<file path="src/rtl/flags_stack.sv">
// ----------------------------------------------------------------------------
// flags_stack
//
// Live CPU flags word (for WIDTH=4: [3]=CF, [2]=OF, [1]=NF, [0]=ZF) with
// per-bit masked writes, plus a LIFO save/restore stack of flag words used on
// interrupt entry/return and nested calls.
//
// Ports:
//   CLK        in   system clock, rising edge
//   RESET      in   asynchronous active-low reset
//   FLAGS      in   new flag values from the ALU
//   FWE        in   flag write enable
//   MASK       in   per-bit write mask (1 = bit updated when FWE=1)
//   PUSH       in   save live word onto the stack
//   POP        in   restore live word from top of stack
//   CLR_ERR    in   clear sticky error bits
//   FLAGS_OUT  out  live flags word (registered)
//   SP         out  occupied stack entries, 0..DEPTH
//   FULL       out  SP == DEPTH
//   EMPTY      out  SP == 0
//   OVF_ERR    out  sticky: PUSH attempted while full
//   UNF_ERR    out  sticky: POP attempted while empty
// ----------------------------------------------------------------------------
module flags_stack #(
  parameter int WIDTH = 4,
  parameter int DEPTH = 4,
  parameter int SPW   = $clog2(DEPTH + 1)
) (
  input  logic             CLK,
  input  logic             RESET,
  input  logic [WIDTH-1:0] FLAGS,
  input  logic             FWE,
  input  logic [WIDTH-1:0] MASK,
  input  logic             PUSH,
  input  logic             POP,
  input  logic             CLR_ERR,
  output logic [WIDTH-1:0] FLAGS_OUT,
  output logic [SPW-1:0]   SP,
  output logic             FULL,
  output logic             EMPTY,
  output logic             OVF_ERR,
  output logic             UNF_ERR
);

  logic [WIDTH-1:0] flags_q, flags_d;
  logic [SPW-1:0]   sp_q, sp_d;
  logic             ovf_q, ovf_d;
  logic             unf_q, unf_d;
  logic [WIDTH-1:0] stack_q [DEPTH];
  logic [WIDTH-1:0] stack_d [DEPTH];

  logic             full, empty;
  logic             do_push, do_pop;
  logic [SPW-1:0]   top_idx;
  logic [WIDTH-1:0] top_word;

  assign full  = (sp_q == SPW'(DEPTH));
  assign empty = (sp_q == '0);

  // PUSH and POP together cancel: no stack operation and no error.
  assign do_push = PUSH && !POP && !full;
  assign do_pop  = POP && !PUSH && !empty;
  assign top_idx = sp_q - SPW'(1);

  // Top-of-stack read done by comparison so the SP width need not match the
  // array index width (DEPTH is not required to be a power of two).
  always_comb begin
    // NOTE: every combinational output gets a default first so no path leaves
    // it unassigned; otherwise a latch is inferred.
    top_word = '0;
    for (int i = 0; i < DEPTH; i++) begin
      if (SPW'(i) == top_idx) top_word = stack_q[i];
    end
  end

  always_comb begin
    flags_d = flags_q;
    sp_d    = sp_q;
    stack_d = stack_q;

    // A pop restores the saved word and overrides any same-cycle write.
    if (do_pop) begin
      flags_d = top_word;
      sp_d    = sp_q - SPW'(1);
    end else if (FWE) begin
      flags_d = (flags_q & ~MASK) | (FLAGS & MASK);
    end

    // The pushed value is the pre-edge live word, not the one being written.
    if (do_push) begin
      sp_d = sp_q + SPW'(1);
      for (int i = 0; i < DEPTH; i++) begin
        if (SPW'(i) == sp_q) stack_d[i] = flags_q;
      end
    end

    // Set wins over clear so an error coinciding with CLR_ERR is not lost.
    ovf_d = (ovf_q && !CLR_ERR) || (PUSH && !POP && full);
    unf_d = (unf_q && !CLR_ERR) || (POP && !PUSH && empty);
  end

  always_ff @(posedge CLK or negedge RESET) begin
    if (!RESET) begin
      flags_q <= '0;
      sp_q    <= '0;
      ovf_q   <= 1'b0;
      unf_q   <= 1'b0;
      // NOTE: the stack storage is reset too, so no unreset entry can ever be
      // restored onto FLAGS_OUT; this costs reset fanout but removes X sources.
      for (int i = 0; i < DEPTH; i++) stack_q[i] <= '0;
    end else begin
      // NOTE: non-blocking assignments for all state so every flop samples
      // the pre-edge values regardless of statement order.
      flags_q <= flags_d;
      sp_q    <= sp_d;
      ovf_q   <= ovf_d;
      unf_q   <= unf_d;
      stack_q <= stack_d;
    end
  end

  assign FLAGS_OUT = flags_q;
  assign SP        = sp_q;
  assign FULL      = full;
  assign EMPTY     = empty;
  assign OVF_ERR   = ovf_q;
  assign UNF_ERR   = unf_q;

endmodule

</file>
<file path="config.mk">
export PLATFORM = asap7
export DESIGN_NAME = flags_stack
export DESIGN_NICKNAME = d
export VERILOG_FILES = /design/src/rtl/flags_stack.sv
export SDC_FILE = /design/constraint.sdc
export NUM_CORES = 1
export LEC_CHECK = 0
export BUFFER_PORTS_ARGS = -buffer_cell BUFx2_ASAP7_75t_R
export CORE_MARGIN = 2
export CORE_UTILIZATION = 61
export CORNER = BC
export CTS_BUF_LIST = BUFx4_ASAP7_75t_R BUFx8_ASAP7_75t_R BUFx16f_ASAP7_75t_R
export CTS_CLUSTER_SIZE = 8
export DETAILED_ROUTE_END_ITERATION = 8
export GPL_TIMING_DRIVEN = 0
export PLACE_DENSITY_LB_ADDON = 0.2
export SLEW_MARGIN = 0
export SYNTH_ARGS = -nofsm -noshare
export SYNTH_HDL_FRONTEND = slang
export SYNTH_SLANG_ARGS = --single-unit
</file>
<file path="constraint.sdc">
# times in ps, capacitances in fF
create_clock -name CLK -period 455 [get_ports CLK]
set_input_delay 136.5 -clock CLK [delete_from_list [all_inputs] [get_ports CLK]]
set_output_delay 136.5 -clock CLK [all_outputs]
set_load 0.5 [all_outputs]
</file>
<file path="asap7_excerpts/config.mk">
# Excerpt of asap7/config.mk
# The design's config.mk overrides what is set with ?=.
export DONT_USE_CELLS          = *x1p*_ASAP7* *xp*_ASAP7*
export DONT_USE_CELLS          += SDF* ICG*
export IO_PLACER_H             ?= M4
export IO_PLACER_V             ?= M5
export PLACE_DENSITY ?= 0.60
export MIN_ROUTING_LAYER       ?= M2
export MIN_CLK_ROUTING_LAYER   ?= M4
export MAX_ROUTING_LAYER       ?= M7
</file>
<file path="asap7_excerpts/tech.lef">
# Excerpt of asap7/lef/asap7_tech_1x_201209.lef
LAYER M1
  TYPE ROUTING ;
  DIRECTION VERTICAL ;
  PITCH 0.036 ;
  WIDTH 0.018 ;
END M1
LAYER M2
  TYPE ROUTING ;
  DIRECTION HORIZONTAL ;
  WIDTH 0.018 ;
  PITCH 0.045 0.036 ;
END M2
LAYER M3
  TYPE ROUTING ;
  DIRECTION VERTICAL ;
  PITCH 0.036 ;
  WIDTH 0.018 ;
END M3
LAYER M4
  TYPE ROUTING ;
  DIRECTION HORIZONTAL ;
  PITCH 0.048 ;
  WIDTH 0.024 ;
END M4
LAYER M5
  TYPE ROUTING ;
  DIRECTION VERTICAL ;
  PITCH 0.048 ;
  WIDTH 0.024 ;
END M5
LAYER M6
  TYPE ROUTING ;
  DIRECTION HORIZONTAL ;
  PITCH 0.064 ;
  WIDTH 0.032 ;
END M6
LAYER M7
  TYPE ROUTING ;
  DIRECTION VERTICAL ;
  PITCH 0.064 ;
  WIDTH 0.032 ;
  TYPE ROUTING ;
  DIRECTION VERTICAL ;
END M7
# Excerpt of asap7/lef/asap7sc7p5t_28_R_1x_220121a.lef
SITE asap7sc7p5t
  CLASS CORE ;
  SIZE 0.054 BY 0.270 ;
END asap7sc7p5t
</file>
<file path="asap7_excerpts/setRC.tcl">
# Excerpt of asap7/setRC.tcl
# Resistance in kohm and capacitance in fF, per um of wire. Final timing uses extracted values instead.
set_layer_rc -layer M2 -resistance 4.62311E-02 -capacitance 1.84542E-01
set_layer_rc -layer M3 -resistance 3.63251E-02 -capacitance 1.53955E-01
set_layer_rc -layer M4 -resistance 2.03083E-02 -capacitance 1.89434E-01
set_layer_rc -layer M5 -resistance 1.93005E-02 -capacitance 1.71593E-01
set_layer_rc -layer M6 -resistance 1.18619E-02 -capacitance 1.76146E-01
set_layer_rc -layer M7 -resistance 1.25311E-02 -capacitance 1.47030E-01
set_wire_rc -signal -resistance 3.23151E-02 -capacitance 1.73323E-01
set_wire_rc -clock -resistance 5.13971E-02 -capacitance 1.44549E-01
</file>
<file path="asap7_excerpts/cells.lib">
/* An excerpt, not the whole library; the values are those that the flow read. It holds, for a
   selection of cell families, the type with the most total area after synthesis of the first run.
   It also covers part of the worst setup path after layout of the first run. Some of that path's
   arcs have their delay table, with only the index points near the path's slews and loads. Units
   and nominal conditions, the same in each file, are given once. Other cells, attributes and tables
   are omitted. */
/* asap7/lib/NLDM/asap7sc7p5t_AO_RVT_FF_nldm_211120.lib.gz */
library (asap7sc7p5t_AO_RVT_FF_nldm_211120) {
  delay_model : table_lookup;
  capacitive_load_unit (1,ff);
  leakage_power_unit : "1pW";
  time_unit : "1ps";
  voltage_unit : "1V";
  nom_temperature : 0;
  nom_voltage : 0.77;
  operating_conditions (PVT_0P77V_0C) {
    process : 1;
    temperature : 0;
    voltage : 0.77;
  }
  cell (AOI21x1_ASAP7_75t_R) {
    area : 0.11664;
    leakage_power () {
      value : 80.7926;
    }
    pin (Y) {
      direction : output;
      function : "(!A1 * !B) + (!A2 * !B)";
    }
    pin (A1) {
      direction : input;
      capacitance : 1.23979;
    }
    pin (A2) {
      direction : input;
      capacitance : 1.08977;
    }
    pin (B) {
      direction : input;
      capacitance : 1.24162;
    }
  }
}
/* asap7/lib/NLDM/asap7sc7p5t_INVBUF_RVT_FF_nldm_220122.lib.gz */
library (asap7sc7p5t_INVBUF_RVT_FF_nldm_211120) {
  lu_table_template (delay_template_7x7_x1) {
    variable_1 : input_net_transition;
    variable_2 : total_output_net_capacitance;
  }
  cell (BUFx2_ASAP7_75t_R) {
    area : 0.0729;
    pin (Y) {
      direction : output;
      function : "A";
      timing () {
        related_pin : "A";
        timing_sense : positive_unate;
        timing_type : combinational;
        cell_fall (delay_template_7x7_x1) {
          index_1 ("5, 10");
          index_2 ("1.44, 2.88");
          values ( \
            "13.3951, 15.6055", \
            "15.033, 17.2451" \
          );
        }
      }
    }
    pin (A) {
      direction : input;
      capacitance : 0.577042;
    }
  }
}
/* asap7/lib/NLDM/asap7sc7p5t_SIMPLE_RVT_FF_nldm_211120.lib.gz */
library (asap7sc7p5t_SIMPLE_RVT_FF_nldm_250407) {
  lu_table_template (delay_template_7x7) {
    variable_1 : input_net_transition;
    variable_2 : total_output_net_capacitance;
  }
  cell (AND2x2_ASAP7_75t_R) {
    area : 0.08748;
    pin (Y) {
      direction : output;
      function : "(A * B)";
      timing () {
        related_pin : "B";
        timing_sense : positive_unate;
        timing_type : combinational;
        cell_fall (delay_template_7x7) {
          index_1 ("10, 20, 40, 80");
          index_2 ("1.44, 2.88, 5.76, 11.52, 23.04");
          values ( \
            "15.5715, 17.8149, 21.6388, 28.6146, 42.1023", \
            "18.7696, 20.9977, 24.8384, 31.8057, 45.2973", \
            "23.5796, 25.9486, 29.8863, 36.932, 50.426", \
            "30.38, 32.9329, 37.0757, 44.2087, 57.7727" \
          );
        }
      }
    }
    pin (A) {
      direction : input;
      capacitance : 0.565527;
    }
    pin (B) {
      direction : input;
      capacitance : 0.577011;
    }
  }
  cell (NAND2x1_ASAP7_75t_R) {
    area : 0.08748;
    cell_leakage_power : 73.0228;
    leakage_power () {
      value : 73.0228;
    }
    pin (Y) {
      direction : output;
      function : "(!A) + (!B)";
    }
    pin (A) {
      direction : input;
      capacitance : 1.07898;
    }
    pin (B) {
      direction : input;
      capacitance : 1.08055;
    }
  }
}
/* asap7/lib/NLDM/asap7sc7p5t_SEQ_RVT_FF_nldm_220123.lib */
library (asap7sc7p5t_SEQ_RVT_FF_nldm_220123) {
  lu_table_template (delay_template_7x7) {
    variable_1 : input_net_transition;
    variable_2 : total_output_net_capacitance;
  }
  cell (DFFASRHQNx1_ASAP7_75t_R) {
    area : 0.37908;
    leakage_power () {
      value : 190.671;
    }
    pin (QN) {
      direction : output;
      function : "IQN";
      timing () {
        related_pin : "CLK";
        timing_sense : non_unate;
        timing_type : rising_edge;
        cell_fall (delay_template_7x7) {
          index_1 ("5, 10, 20");
          index_2 ("2.88, 5.76, 11.52");
          values ( \
            "46.7566, 56.3899, 71.9257", \
            "48.2945, 57.9249, 73.4601", \
            "51.0991, 60.73, 76.2625" \
          );
        }
      }
    }
    pin (CLK) {
      direction : input;
      capacitance : 0.503152;
    }
    pin (D) {
      direction : input;
      capacitance : 0.623429;
    }
    pin (RESETN) {
      direction : input;
      capacitance : 0.802909;
    }
    pin (SETN) {
      direction : input;
      capacitance : 1.16446;
    }
    ff (IQN,IQNN) {
      clear : "!SETN";
      clocked_on : "CLK";
      next_state : "!D";
      preset : "!RESETN";
    }
  }
}
</file>
; ---- Word level (Yosys, flattened, before mapping)
; Index checks and enable logic that the tools add are counted.
[word_totals]
register_bits = 25
in_bits = 14
output_inout_bits = 11
wordCells = 52
[classes]
n_addsub = 2
n_eq_ne = 7
mux = 8
bitwise_logic = 4
n_reduce_logical = 23
[ops]
columns = op, n
row1 = 2-to-1 mux 4 bit, 6
row2 = "== test 2 x 3 -> 1 bit, first input constant", 4
row3 = AND 4 bit, 2
row4 = logical AND 1 bit, 8
row5 = AND reduction 2 bit, 4
row6 = "== test 1 x 3 -> 1 bit, first input constant", 2
row7 = logical NOT 3 bit, 2
row8 = 2-to-1 mux 3 bit, 2
row9 = logical NOT 1 bit, 5
row10 = inverter 4 bit, 1
row11 = OR 4 bit, 1
row12 = nonzero test 2 bit, 2
row13 = "adder 3 x 1 -> 3 bit, second input constant", 1
row14 = "== test 3 bit, second input constant", 1
row15 = "subtractor 3 x 1 -> 3 bit, second input constant", 1
row16 = logical OR 1 bit, 2

; ---- Depth between registers and ports, before layout
; Gate-level depths: netlist of the first run.
[depth]
word_depth = 7
ltp_mapped = 6
ltp_nobuf = 5

; ---- Least setup slack after synthesis of the first run
; No wires, ideal clock.
[synth_timing]
path_kind = input-to-reg
startpoint = input POP
endpoint = register flags_q[1], in the netlist FLAGS_OUT[1]
setup_ps = 5.2
t_arrival_ps = 241.4
required_ps = 449.8
setup_slack_ps = 208.4
stages = 5
n_path_buf = 1
path_cell_list = BUFx2 -> INVx2 -> OR3x1 -> OA211x2 -> AO21x2
[synth_via]
elab_chain_len = 3
word_cells_on_any_way = 4
cone_classes = mux (1) / reduce/logical (3)
[synth_rtl]
columns = element, line_no
row1 = from (decl), 35  ; input logic POP,
row2 = logical AND 1 bit (*) (2 in series), 62  ; assign do_pop = POP && !PUSH && !empty;
row3 = 2-to-1 mux 4 bit / nonzero test 2 bit (equally long branches), -
row4 = to (signal assigned), 114  ; flags_q <= flags_d;
row5 = to (decl), 45  ; logic [WIDTH-1:0] flags_q, flags_d;
; Mark *: on every way between the ends. The rest lies on a longest branch, timed or not.
; A chain may end at the register's enable or synchronous reset.

; ---- Final worst setup path of the first run
[layout_timing]
startpoint = register sp_q[1], in the netlist SP[1]
endpoint = output FULL
[layout_via]
elab_chain_len = 1
[layout_rtl]
columns = element, line_no
row1 = from (decl), 46  ; logic [SPW-1:0] sp_q, sp_d;
row2 = from (signal assigned), 115  ; sp_q <= sp_d;
row3 = == test 3 bit, 57  ; assign full = (sp_q == SPW'(DEPTH));
row4 = to (decl), 39  ; output logic FULL,
; No other way between the ends.

; ---- Use of the excerpt's cells after synthesis of the first run
[synth_cell_usage]
columns = lib_cell, n, area_um2
row1 = DFFASRHQNx1, 25, 9.477
row2 = NAND2x1, 17, 1.487
row3 = AOI21x1, 12, 1.400
row4 = AND2x2, 9, 0.787
row5 = BUFx2, 5, 0.364
row6 = other types (25), 86, 8.106
row7 = total, 154, 21.622

; ---- Worst setup path after layout of the first run, arc by arc
; With extracted wires. A load is pins plus wire; the timer also models wire resistance, so a delay can differ from the table's value at that load.
[layout_path_start]
path_kind = reg-to-output
launch_clock_arrival_ps = 40.1
[layout_path_arcs]
columns = lib_cell, pins, edge_in_out, wire_delay_in_ps, in_slew_ps, fanout, load_fF, cell_delay_ps
row1 = DFFASRHQNx1, CLK to QN, rise to fall, 0.0, 19.3, 4, 5.04, 57.8
row2 = AND2x2, B to Y, fall to fall, 0.4, 39.3, 7, 6.05, 29.7
row3 = AND2x2, B to Y, fall to fall, 0.3, 19.8, 2, 1.34, 18.5
row4 = BUFx2, A to Y, fall to fall, 0.1, 7.2, 1, 0.86, 13.2
[layout_path_end]
t_arrival_ps = 160.2
required_ps = 318.5
setup_slack_ps = 158.3

==> results of run 1 <==
## synth_stat cells
cell type,n
XOR2x2,1
OA33x2,1
XNOR2x2,1
AND2x2,9
BUFx3,3
OR3x1,9
OR4x1,1
AND5x1,1
AND5x2,1
NAND3x2,1
NOR2x1,4
INVx4,1
NAND2x1,17
AND4x1,4
OA211x2,6
BUFx2,5
AO21x2,1
AO221x1,2
OA21x2,11
BUFx6f,1
INVx1,16
INVx2,3
AOI21x1,12
AO32x1,4
DFFASRHQNx1,25
AND3x1,6
TIEHIx1,1
AO21x1,3
OR5x1,2
OR2x2,2
## registers in the layout, indices dropped and copies added (netlist names)
register   cells
OVF_ERR        1
FLAGS_OUT      4
SP             3
stack_q       16
UNF_ERR        1
## critical path, cell delays in order, from the launching register on
cell         delay, ps
DFFASRHQNx1         58
AND2x2              30
AND2x2              19
BUFx2               13
## metrics by stage
stage / power, W / worst slack [ps] / instance area, µm² / cells / utilization
6_report: 0.0004140 / 158.3 / 25.86 / 246 / 0.7750
5_1_grt: 0.0004283 / 153.4 / 25.86 / 246 / 0.7750
4_1_cts: 0.0004137 / 159.2 / 25.86 / 246 / 0.7750
3_5_place_dp: 0.0003732 / 197.4 / 25.50 / 242 / 0.7641
3_3_place_gp: 0.0003695 / 198.8 / 25.50 / 242 / 0.7641
2_1_floorplan: 0.0003321 / 208.4 / 22.67 / 178 / -
## metal layers
| metal | global-route usage | vias to the layer above |
|---|---|---|
| M7 | 0 | - |
| M4 | 0.01639 | 25 |
| M2 | 0.1168 | 894 |
| M3 | 0.1257 | 113 |
| M6 | 0 | 0 |
| M5 | 0.02418 | 0 |
| M1 | - | 604 |
## cell type report
type / instances / area (µm²) / share of cell area
repair buffers: 22 / 1.604 / 0.06201
clock buffers: 3 / 0.3062 / 0.01184
flip-flops and latches: 25 / 9.477 / 0.3664
multi-input cells: 99 / 10.37 / 0.4008
tie cells: 25 / 1.094 / 0.04228
well taps: 42 / 1.225 / 0.04735
inverters: 20 / 0.9623 / 0.03720
clock inverters: 1 / 0.05832 / 0.002255
plain buffers: 9 / 0.7727 / 0.02988
## logic make-up (layout without fill, tap and decap cells)
kind of cell              after synthesis  after routing  share of synthesized area
and+or+nand+nor                        57             57                     0.2569
AOI/OAI and AO/OA                      40             40                     0.2077
buffers and inverters                  29             55                    0.08024
DFF                                    25             25                     0.4383
xor gates and xnor gates                2              2                    0.01483
other                                   1             25                   0.002023
## layout by cell type (no fill, tap or decap)
cell type | Yosys | layout
AND2x2 | 9 | 9
AND3x1 | 6 | 6
AND4x1 | 4 | 4
AND5x1 | 1 | 1
AND5x2 | 1 | 1
AO21x1 | 3 | 3
AO21x2 | 1 | 1
AO221x1 | 2 | 2
AO32x1 | 4 | 4
AOI21x1 | 12 | 12
BUFx2 | 5 | 27
BUFx3 | 3 | 3
BUFx4 | 0 | 3
BUFx6f | 1 | 1
DFFASRHQNx1 | 25 | 25
INVx1 | 16 | 16
INVx2 | 3 | 4
INVx4 | 1 | 1
NAND2x1 | 17 | 17
NAND3x2 | 1 | 1
NOR2x1 | 4 | 4
OA211x2 | 6 | 6
OA21x2 | 11 | 11
OA33x2 | 1 | 1
OR2x2 | 2 | 2
OR3x1 | 9 | 9
OR4x1 | 1 | 1
OR5x1 | 2 | 2
TIEHIx1 | 1 | 25
XNOR2x2 | 1 | 1
XOR2x2 | 1 | 1
## where the power goes
group / switching [W] / total, W / internal [W] / leakage, nW
logic: 0.0000959 / 0.000199 / 0.000103 / 9.50
clock network: 0.0000255 / 0.0000422 / 0.0000167 / 0.261
registers: 0.0000349 / 0.000173 / 0.000138 / 2.97
total: 0.000156 / 0.000414 / 0.000258 / 12.7
## how the worst max path moves through the flow
stage / from / endpoint
floorplan: POP / FLAGS_OUT[1]
global placement: POP / FLAGS_OUT[1]
detailed placement: POP / FLAGS_OUT[1]
CTS: SP[1] / FULL
global route: SP[1] / FULL
finish: SP[1] / FULL
==> reports/qor.txt, run 1 <==
Outcome: complete, no violations
Worst Reg-to-Reg Cells: 4
Core footprint: 33.37 µm²
Die area: 99.06 µm²
Crit share post-route: 0.6522
Type of the worst min-delay path: reg2reg
Area grow syn2layout: 19.62%
Syn Std Cell Area: 21.62 µm²
Die X: 9.953 µm
HPWL Detailed: 363 µm
Post-CTS Resized: 0
Biggest area consumer among synthesized cells: DFFASRHQNx1
TNS Setup: 0 ps
R2R setup slack: 276 ps
Worst Hold Depth: 1
Clock latency on the worst-skew pair: 41 ps
Worst vdd ir: 9.040 mV
Count of pins over their slew limit: 0
Fin. Hold Viols: 0
Drt total wl: 459 µm
Top Layer Used: M5
# fillers: 172
Vias in the first global route: 1551
RSZ-0062 raised after global routing: no
Share of cells above drive strength 1: 0.3578
Final min period: 296.7 ps
Clock skew: 2.439 ps
CTS tree: done
CP max FO: 7
Clock root buffer: BUFx4
Slew HR: 0.7458
Synth area leaders: DFFASRHQNx1 (44%), NAND2x1 (6.9%), AOI21x1 (6.5%)
Num CTS Buffers: 3
Top-area cell type share of the netlist area: 0.4383
Hold wc startpoint: stack_q[12]
Reg2reg end: stack_q[3]
Die height: 9.953 µm
DRC: 0
Least-Margin Pin Slew: 81.34 ps
Hold EP: stack_q[12]
Setup CP Type: reg2out
Routed WL per cell: 1.866 µm
Clock slew at reported path FFs: 19 ps
RR Startpoint: SP[1]
Postcts setup bufs: 0
Vias: 1636
I/O pin cnt: 25
First-pass GRT wire length: 743 µm
Pwr dens: 16000 nW/µm²
DRT Pass-1 Iters: 2
DRT antenna net count: 0
Synthesized instance count: 154
#FFs+latches synth: 25
Port Buffers: 22
Initial DRC Count: 93
Total congestion overflow: 0
Final hold slack: 39.38 ps
Gr usage total: 0.05845
M3 WL: 243 µm
Routed M2 length: 152 µm
# nets final: 219
Yosys Warn Count: 1
Vias/cell: 6.650
# rows: 21
Worst EP required: 319 ps
Post-synthesis sequential area ratio: 0.4383
Distinct cells, synth: 30
F_max: 3370 MHz
CP startpoint kind: flop
WP data arrival: 160 ps
Largest net degree at the start of global routing: 26
Setup crit end kind: output port
CTS Hold Buffers Added: 0
Final setup vio count: 0
CTS HTree Levels: 1
M4 routed WL: 39 µm
Max cap viols: 0
Routability Congestion: 0.5088
Syn Area/Cell: 0.1404 µm²
ANT cells: 0
Pleak: 12.73 nW
CTS max path bufs: 2
Starting density of the core: 0.6479
CTS sink count: 25
No activity file was read; power rests on OpenSTA's default activity.
==> run 2: changes to the inputs <==
--- a/config.mk
+++ b/config.mk
@@ -5,9 +5,10 @@
 export SDC_FILE = /design/constraint.sdc
 export NUM_CORES = 1
 export LEC_CHECK = 0
+export ABC_AREA = 1
 export BUFFER_PORTS_ARGS = -buffer_cell BUFx2_ASAP7_75t_R
 export CORE_MARGIN = 2
-export CORE_UTILIZATION = 61
+export CORE_UTILIZATION = 51
 export CORNER = BC
 export CTS_BUF_LIST = BUFx4_ASAP7_75t_R BUFx8_ASAP7_75t_R BUFx16f_ASAP7_75t_R
 export CTS_CLUSTER_SIZE = 8
==> constraint.sdc (replaced) <==
# times in ps, capacitances in fF
create_clock -name CLK -period 245 [get_ports CLK]
set_input_delay 73.5 -clock CLK [delete_from_list [all_inputs] [get_ports CLK]]
set_output_delay 73.5 -clock CLK [all_outputs]
set_load 0.5 [all_outputs]
==> reports/qor.txt, run 2 <==
Synth area leaders: DFFASRHQNx1 (43%), NOR2x1 (9.5%), AO21x1 (7.1%)
TNS Setup: 0 ps
Num CTS Buffers: 3
Final min period: 234.3 ps
Commonest non-fill, non-tap cell in the layout: INVx1
Top-area cell type share of the netlist area: 0.4279
Post-synth top cells: INVx1 (27), DFFASRHQNx1 (25), NOR2x1 (24), AO21x1 (18), NAND2x1 (16)
Die height: 10.59 µm
# nets final: 231
Biggest area consumer among synthesized cells: DFFASRHQNx1
Clock skew: 2.542 ps
CTS max path bufs: 2
Vias/cell: 5.679
Most frequent cells in the layout: INVx1 (27), DFFASRHQNx1 (25), TIEHIx1 (25), NOR2x1 (24), BUFx2 (24)
F_max: 4269 MHz
Main flop type after synthesis: DFFASRHQNx1
Yosys Warn Count: 1
Post-synthesis compound-gate area fraction: 0.1659
Drt total wl: 419 µm
Initial DRC Count: 37
Starting density of the core: 0.5458
M3 WL: 200 µm
Adder-cell area share of the yosys netlist: 0
Syn Area/Cell: 0.1350 µm²
First-pass GRT wire length: 687 µm
Clock latency on the worst-skew pair: 40 ps
Vias in the first global route: 1446
CTS sink count: 25
Final setup vio count: 0
I/O pin cnt: 25
Worst EP required: 172 ps
Port Buffers: 24
Worst Reg-to-Reg Cells: 5
Slew HR: 0.7342
Clock slew at reported path FFs: 20 ps
Biggest register: stack_q
M4 routed WL: 35 µm
Routed WL per cell: 1.599 µm
Non-Filler Instances: 262
RR Startpoint: SP[0]
ANT cells: 0
Post-CTS Resized: 0
Max FFs per register: 16
Synthesized instance count: 164
Routability Congestion: 0.5193
Clock root buffer: BUFx4
Fin. Hold Viols: 0
Die area: 112.1 µm²
Crit share post-route: 0.9562
R2R setup slack: 57 ps
CP max FO: 8
# rows: 23
DRC: 0
XOR/XNOR Fraction of Synth Area: 0.02897
Max cap viols: 0
Worst vdd ir: 10.86 mV
Most frequent cell after synthesis: INVx1
DRT Pass-1 Iters: 3
Post-synthesis sequential area ratio: 0.4279
Syn Std Cell Area: 22.15 µm²
Total congestion overflow: 0
Core footprint: 40.58 µm²
Pleak: 12.80 nW
Gr usage total: 0.04709
Final hold slack: 40.33 ps
Distinct cells, synth: 24
# fillers: 235
Vias: 1488
Die X: 10.59 µm
Setup CP Type: reg2out
Outcome: complete, no violations
Setup ws final: 10.74 ps
Setup crit end kind: output port
Routed M2 length: 161 µm
HPWL Detailed: 335 µm
DRT antenna net count: 0
CTS Hold Buffers Added: 0
Worst setup startpoint: SP[0]
FFs w/ async S/R, synth: 1.000
CTS HTree Levels: 1
Main combinational cell family by area after synthesis: simple AND/OR/NAND/NOR gates
Postcts setup bufs: 0
Pwr dens: 31720 nW/µm²
RSZ-0062 raised after global routing: no
#FFs+latches synth: 25
Area grow syn2layout: 20.54%
Dpl ws: 28.93 ps
Largest net degree at the start of global routing: 26
Simple-gate share of the synthesized area: 0.2936
Type of the worst min-delay path: in2async
CP startpoint kind: flop
Count of pins over their slew limit: 0
WP data arrival: 161 ps
Share of cells above drive strength 1: 0.2407
Reg2reg end: SP[0]
Least-Margin Pin Slew: 85.07 ps
DP Cell Count: 258
CTS tree: done
run 2: cell types whose count changed in the layout (fill, tap and decap cells not counted), moves of 7 or more:
cell     previous run  this run
AO21x1              3        18
INVx1              16        27
NOR2x1              4        24
OA21x2             11         0
OAI21x1             0         7
OR3x1               9         2
run 2: power breakdown:
part           total (W)  internal [W]  switching (W)
logic           0.000461      0.000212       0.000249
registers       0.000302      0.000251      0.0000511
clock network  0.0000842     0.0000392      0.0000450
total           0.000847      0.000502       0.000345
run 2: kinds of logic (layout without fill, tap and decap cells):
logic type             Yosys count  count (layout)
AO/OA/AOI/OAI                   35              35
other                            1              25
flip-flops                      25              25
AND/OR/NAND/NOR                 66              66
buffers and inverters           33              61
XOR/XNOR                         4               4
run 2: worst max-delay path, stage by stage, from the launching register on:
cell         delay [ps]
DFFASRHQNx1          45
BUFx6f               19
NAND2x1              18
NOR2x2               19
BUFx2                18
run 2: how the worst max path moves through the flow:
stage                     endpoint  slack (ps)  depth (start not counted)
after floorplan              SP[0]          56                          5
after global placement       SP[0]          31                          6
after detailed placement     SP[0]          29                          6
after CTS                     FULL          10                          4
after global routing          FULL           6                          4
final                         FULL          11                          4
run 2: layout make-up:
cell class,count,area (µm²),area share
inverters,29,1.312,0.04915
tie cells,25,1.094,0.04096
plain buffers,4,0.4957,0.01857
multi-input cells,105,10.82,0.4052
repair buffers,24,1.750,0.06554
clock buffers,4,0.4082,0.01529
flip-flops and latches,25,9.477,0.3550
well taps,46,1.341,0.05025
run 2: metal layers:
layer	global-route usage	vias to the layer above	part of all wire
M2	0.1029	809	0.38
M1	-	591	-
M3	0.09312	70	0.48
M6	0	0	0
M5	0.01888	0	0.053
M4	0.01404	18	0.084
M7	0	-	0
run 2: per-stage QoR:
stage | util | power [W] | area [µm²]
2_1_floorplan | - | 0.0006876 | 23.20
6_report | 0.6579 | 0.0008467 | 26.70
3_3_place_gp | 0.6479 | 0.0007598 | 26.29
4_1_cts | 0.6579 | 0.0008524 | 26.70
5_1_grt | 0.6579 | 0.0008795 | 26.70
3_5_place_dp | 0.6479 | 0.0007678 | 26.29
==> run 3: changes to the inputs <==
--- a/config.mk
+++ b/config.mk
@@ -7,13 +7,13 @@
 export LEC_CHECK = 0
 export ABC_AREA = 1
 export BUFFER_PORTS_ARGS = -buffer_cell BUFx2_ASAP7_75t_R
-export CORE_MARGIN = 2
 export CORE_UTILIZATION = 51
 export CORNER = BC
 export CTS_BUF_LIST = BUFx4_ASAP7_75t_R BUFx8_ASAP7_75t_R BUFx16f_ASAP7_75t_R
 export CTS_CLUSTER_SIZE = 8
 export DETAILED_ROUTE_END_ITERATION = 8
 export GPL_TIMING_DRIVEN = 0
+export MAX_ROUTING_LAYER = M5
 export PLACE_DENSITY_LB_ADDON = 0.2
 export SLEW_MARGIN = 0
 export SYNTH_ARGS = -nofsm -noshare
==> reports/qor.txt, run 3 (synthesis results as in run 2) <==
CP Buf/Inv Count: 2
Initial DRC Count: 26
Reg2reg end: SP[0]
Outcome: complete, no violations
CTS tree: done
Dpl ws: 31.00 ps
Clock slew at reported path FFs: 20 ps
Max cap viols: 0
Clock root buffer: BUFx4
CTS sink count: 25
Num CTS Buffers: 3
Die X: 8.589 µm
Vias/cell: 5.500
Worst Reg-to-Reg Cells: 5
Commonest non-fill, non-tap cell in the layout: INVx1
Setup ws final: 10.95 ps
CTS HTree Levels: 1
Drt total wl: 388 µm
# nets final: 231
Gr usage total: 0.08798
Final core occ: 0.6319
Area grow syn2layout: 20.80%
Postcts setup bufs: 0
R2R setup slack: 59 ps
Final min period: 234.0 ps
TNS Setup: 0 ps
Delay-heaviest family, CP: flip-flops
Vias: 1452
Clock latency on the worst-skew pair: 40 ps
Worst vdd ir: 6.059 mV
RR Startpoint: SP[0]
RSZ-0062 raised after global routing: no
Total congestion overflow: 0
Crit path cell chain: BUFx6f -> NAND2x1 -> NOR2x2 -> BUFx2
# rows: 24
Vias in the first global route: 1376
Fin. Hold Viols: 0
Max FFs per register: 16
F_max: 4273 MHz
Routability Congestion: 0.5746
Final setup vio count: 0
Post-CTS Resized: 0
# fillers: 232
Setup crit end kind: output port
Biggest register: stack_q
CTS Hold Buffers Added: 0
Type of the worst min-delay path: in2async
DRT antenna net count: 0
Crit share post-route: 0.9553
Pwr dens: 31530 nW/µm²
Routed M2 length: 158 µm
Count of pins over their slew limit: 0
Setup CP Type: reg2out
First-pass GRT wire length: 645 µm
M3 WL: 188 µm
Share of cells above drive strength 1: 0.2407
Crit-path max cell delay: 45 ps
Clock skew: 2.563 ps
CP startpoint kind: flop
HPWL Detailed: 311.5 µm
CTS max path bufs: 2
Slew HR: 0.7376
Die area: 73.77 µm²
WP data arrival: 161 ps
Slowest CP cell: DFFASRHQNx1
Starting density of the core: 0.5231
Most frequent cells in the layout: INVx1 (27), DFFASRHQNx1 (25), TIEHIx1 (25), NOR2x1 (24), BUFx2 (24)
CP max FO: 8
DRT Pass-1 Iters: 2
Worst EP required: 172 ps
Final hold slack: 41.47 ps
M4 routed WL: 25 µm
Core footprint: 42.34 µm²
ANT cells: 0
Largest net degree at the start of global routing: 26
Routed WL per cell: 1.470 µm
Die height: 8.589 µm
Least-Margin Pin Slew: 83.98 ps
DRC: 0
Pleak: 12.80 nW
Port Buffers: 24
I/O pin cnt: 25
## run 3: cell counts in the layout (fill, tap and decap cells not counted)
Identical to the previous run, type by type.
## run 3: metrics by stage
stage | power (W) | cells | area (µm²)
after CTS | 0.0008478 | 264 | 26.75
after global placement | 0.0007574 | 260 | 26.35
after floorplan | 0.0006876 | 188 | 23.20
after detailed placement | 0.0007645 | 260 | 26.35
after global routing | 0.0008746 | 264 | 26.75
final | 0.0008437 | 264 | 26.75
## run 3: how the worst max path moves through the flow
stage / startpoint / cells after the start / slack [ps] / to
2_1_floorplan: PUSH / 5 / 56 / SP[0]
3_3_place_gp: PUSH / 6 / 32 / SP[0]
3_5_place_dp: PUSH / 6 / 31 / SP[0]
4_1_cts: SP[0] / 4 / 11 / FULL
5_1_grt: SP[0] / 4 / 7 / FULL
6_report: SP[0] / 4 / 11 / FULL
## run 3: per-layer routing
layer  vias to the layer above  share of wire  global-route usage
M6                           0              0                   -
M3                          72           0.48              0.1325
M7                           -              0                   -
M1                         591              -                   -
M4                          16          0.064             0.01536
M2                         773           0.41              0.1554
M5                           0          0.041             0.02586
## run 3: power by group
| group | internal, W | total (W) | switching [W] |
|---|---|---|---|
| Clock | 0.0000392 | 0.0000846 | 0.0000454 |
| Combinational | 0.000211 | 0.000457 | 0.000245 |
| Sequential | 0.000251 | 0.000302 | 0.0000512 |
## run 3: area by class of cell
type                            instances  area, µm²  area share
Sequential cell                        25      9.477      0.3542
Tap cell                               48      1.400     0.05232
Buffer                                  4     0.4957     0.01853
Multi-Input combinational cell        105      10.82      0.4044
Inverter                               29      1.312     0.04905
Timing Repair Buffer                   24      1.750     0.06540
Clock buffer                            4     0.4082     0.01526
Tie cell                               25      1.094     0.04087
## run 3: worst reg2reg max path, delay by kind of cell (launching register included)
family | cells | stage delay, ps
flip-flops | 1 | 45
AO/OA/AOI/OAI | 1 | 35
buffers and inverters | 1 | 19
AND/OR/NAND/NOR | 2 | 47
XOR/XNOR | 1 | 30
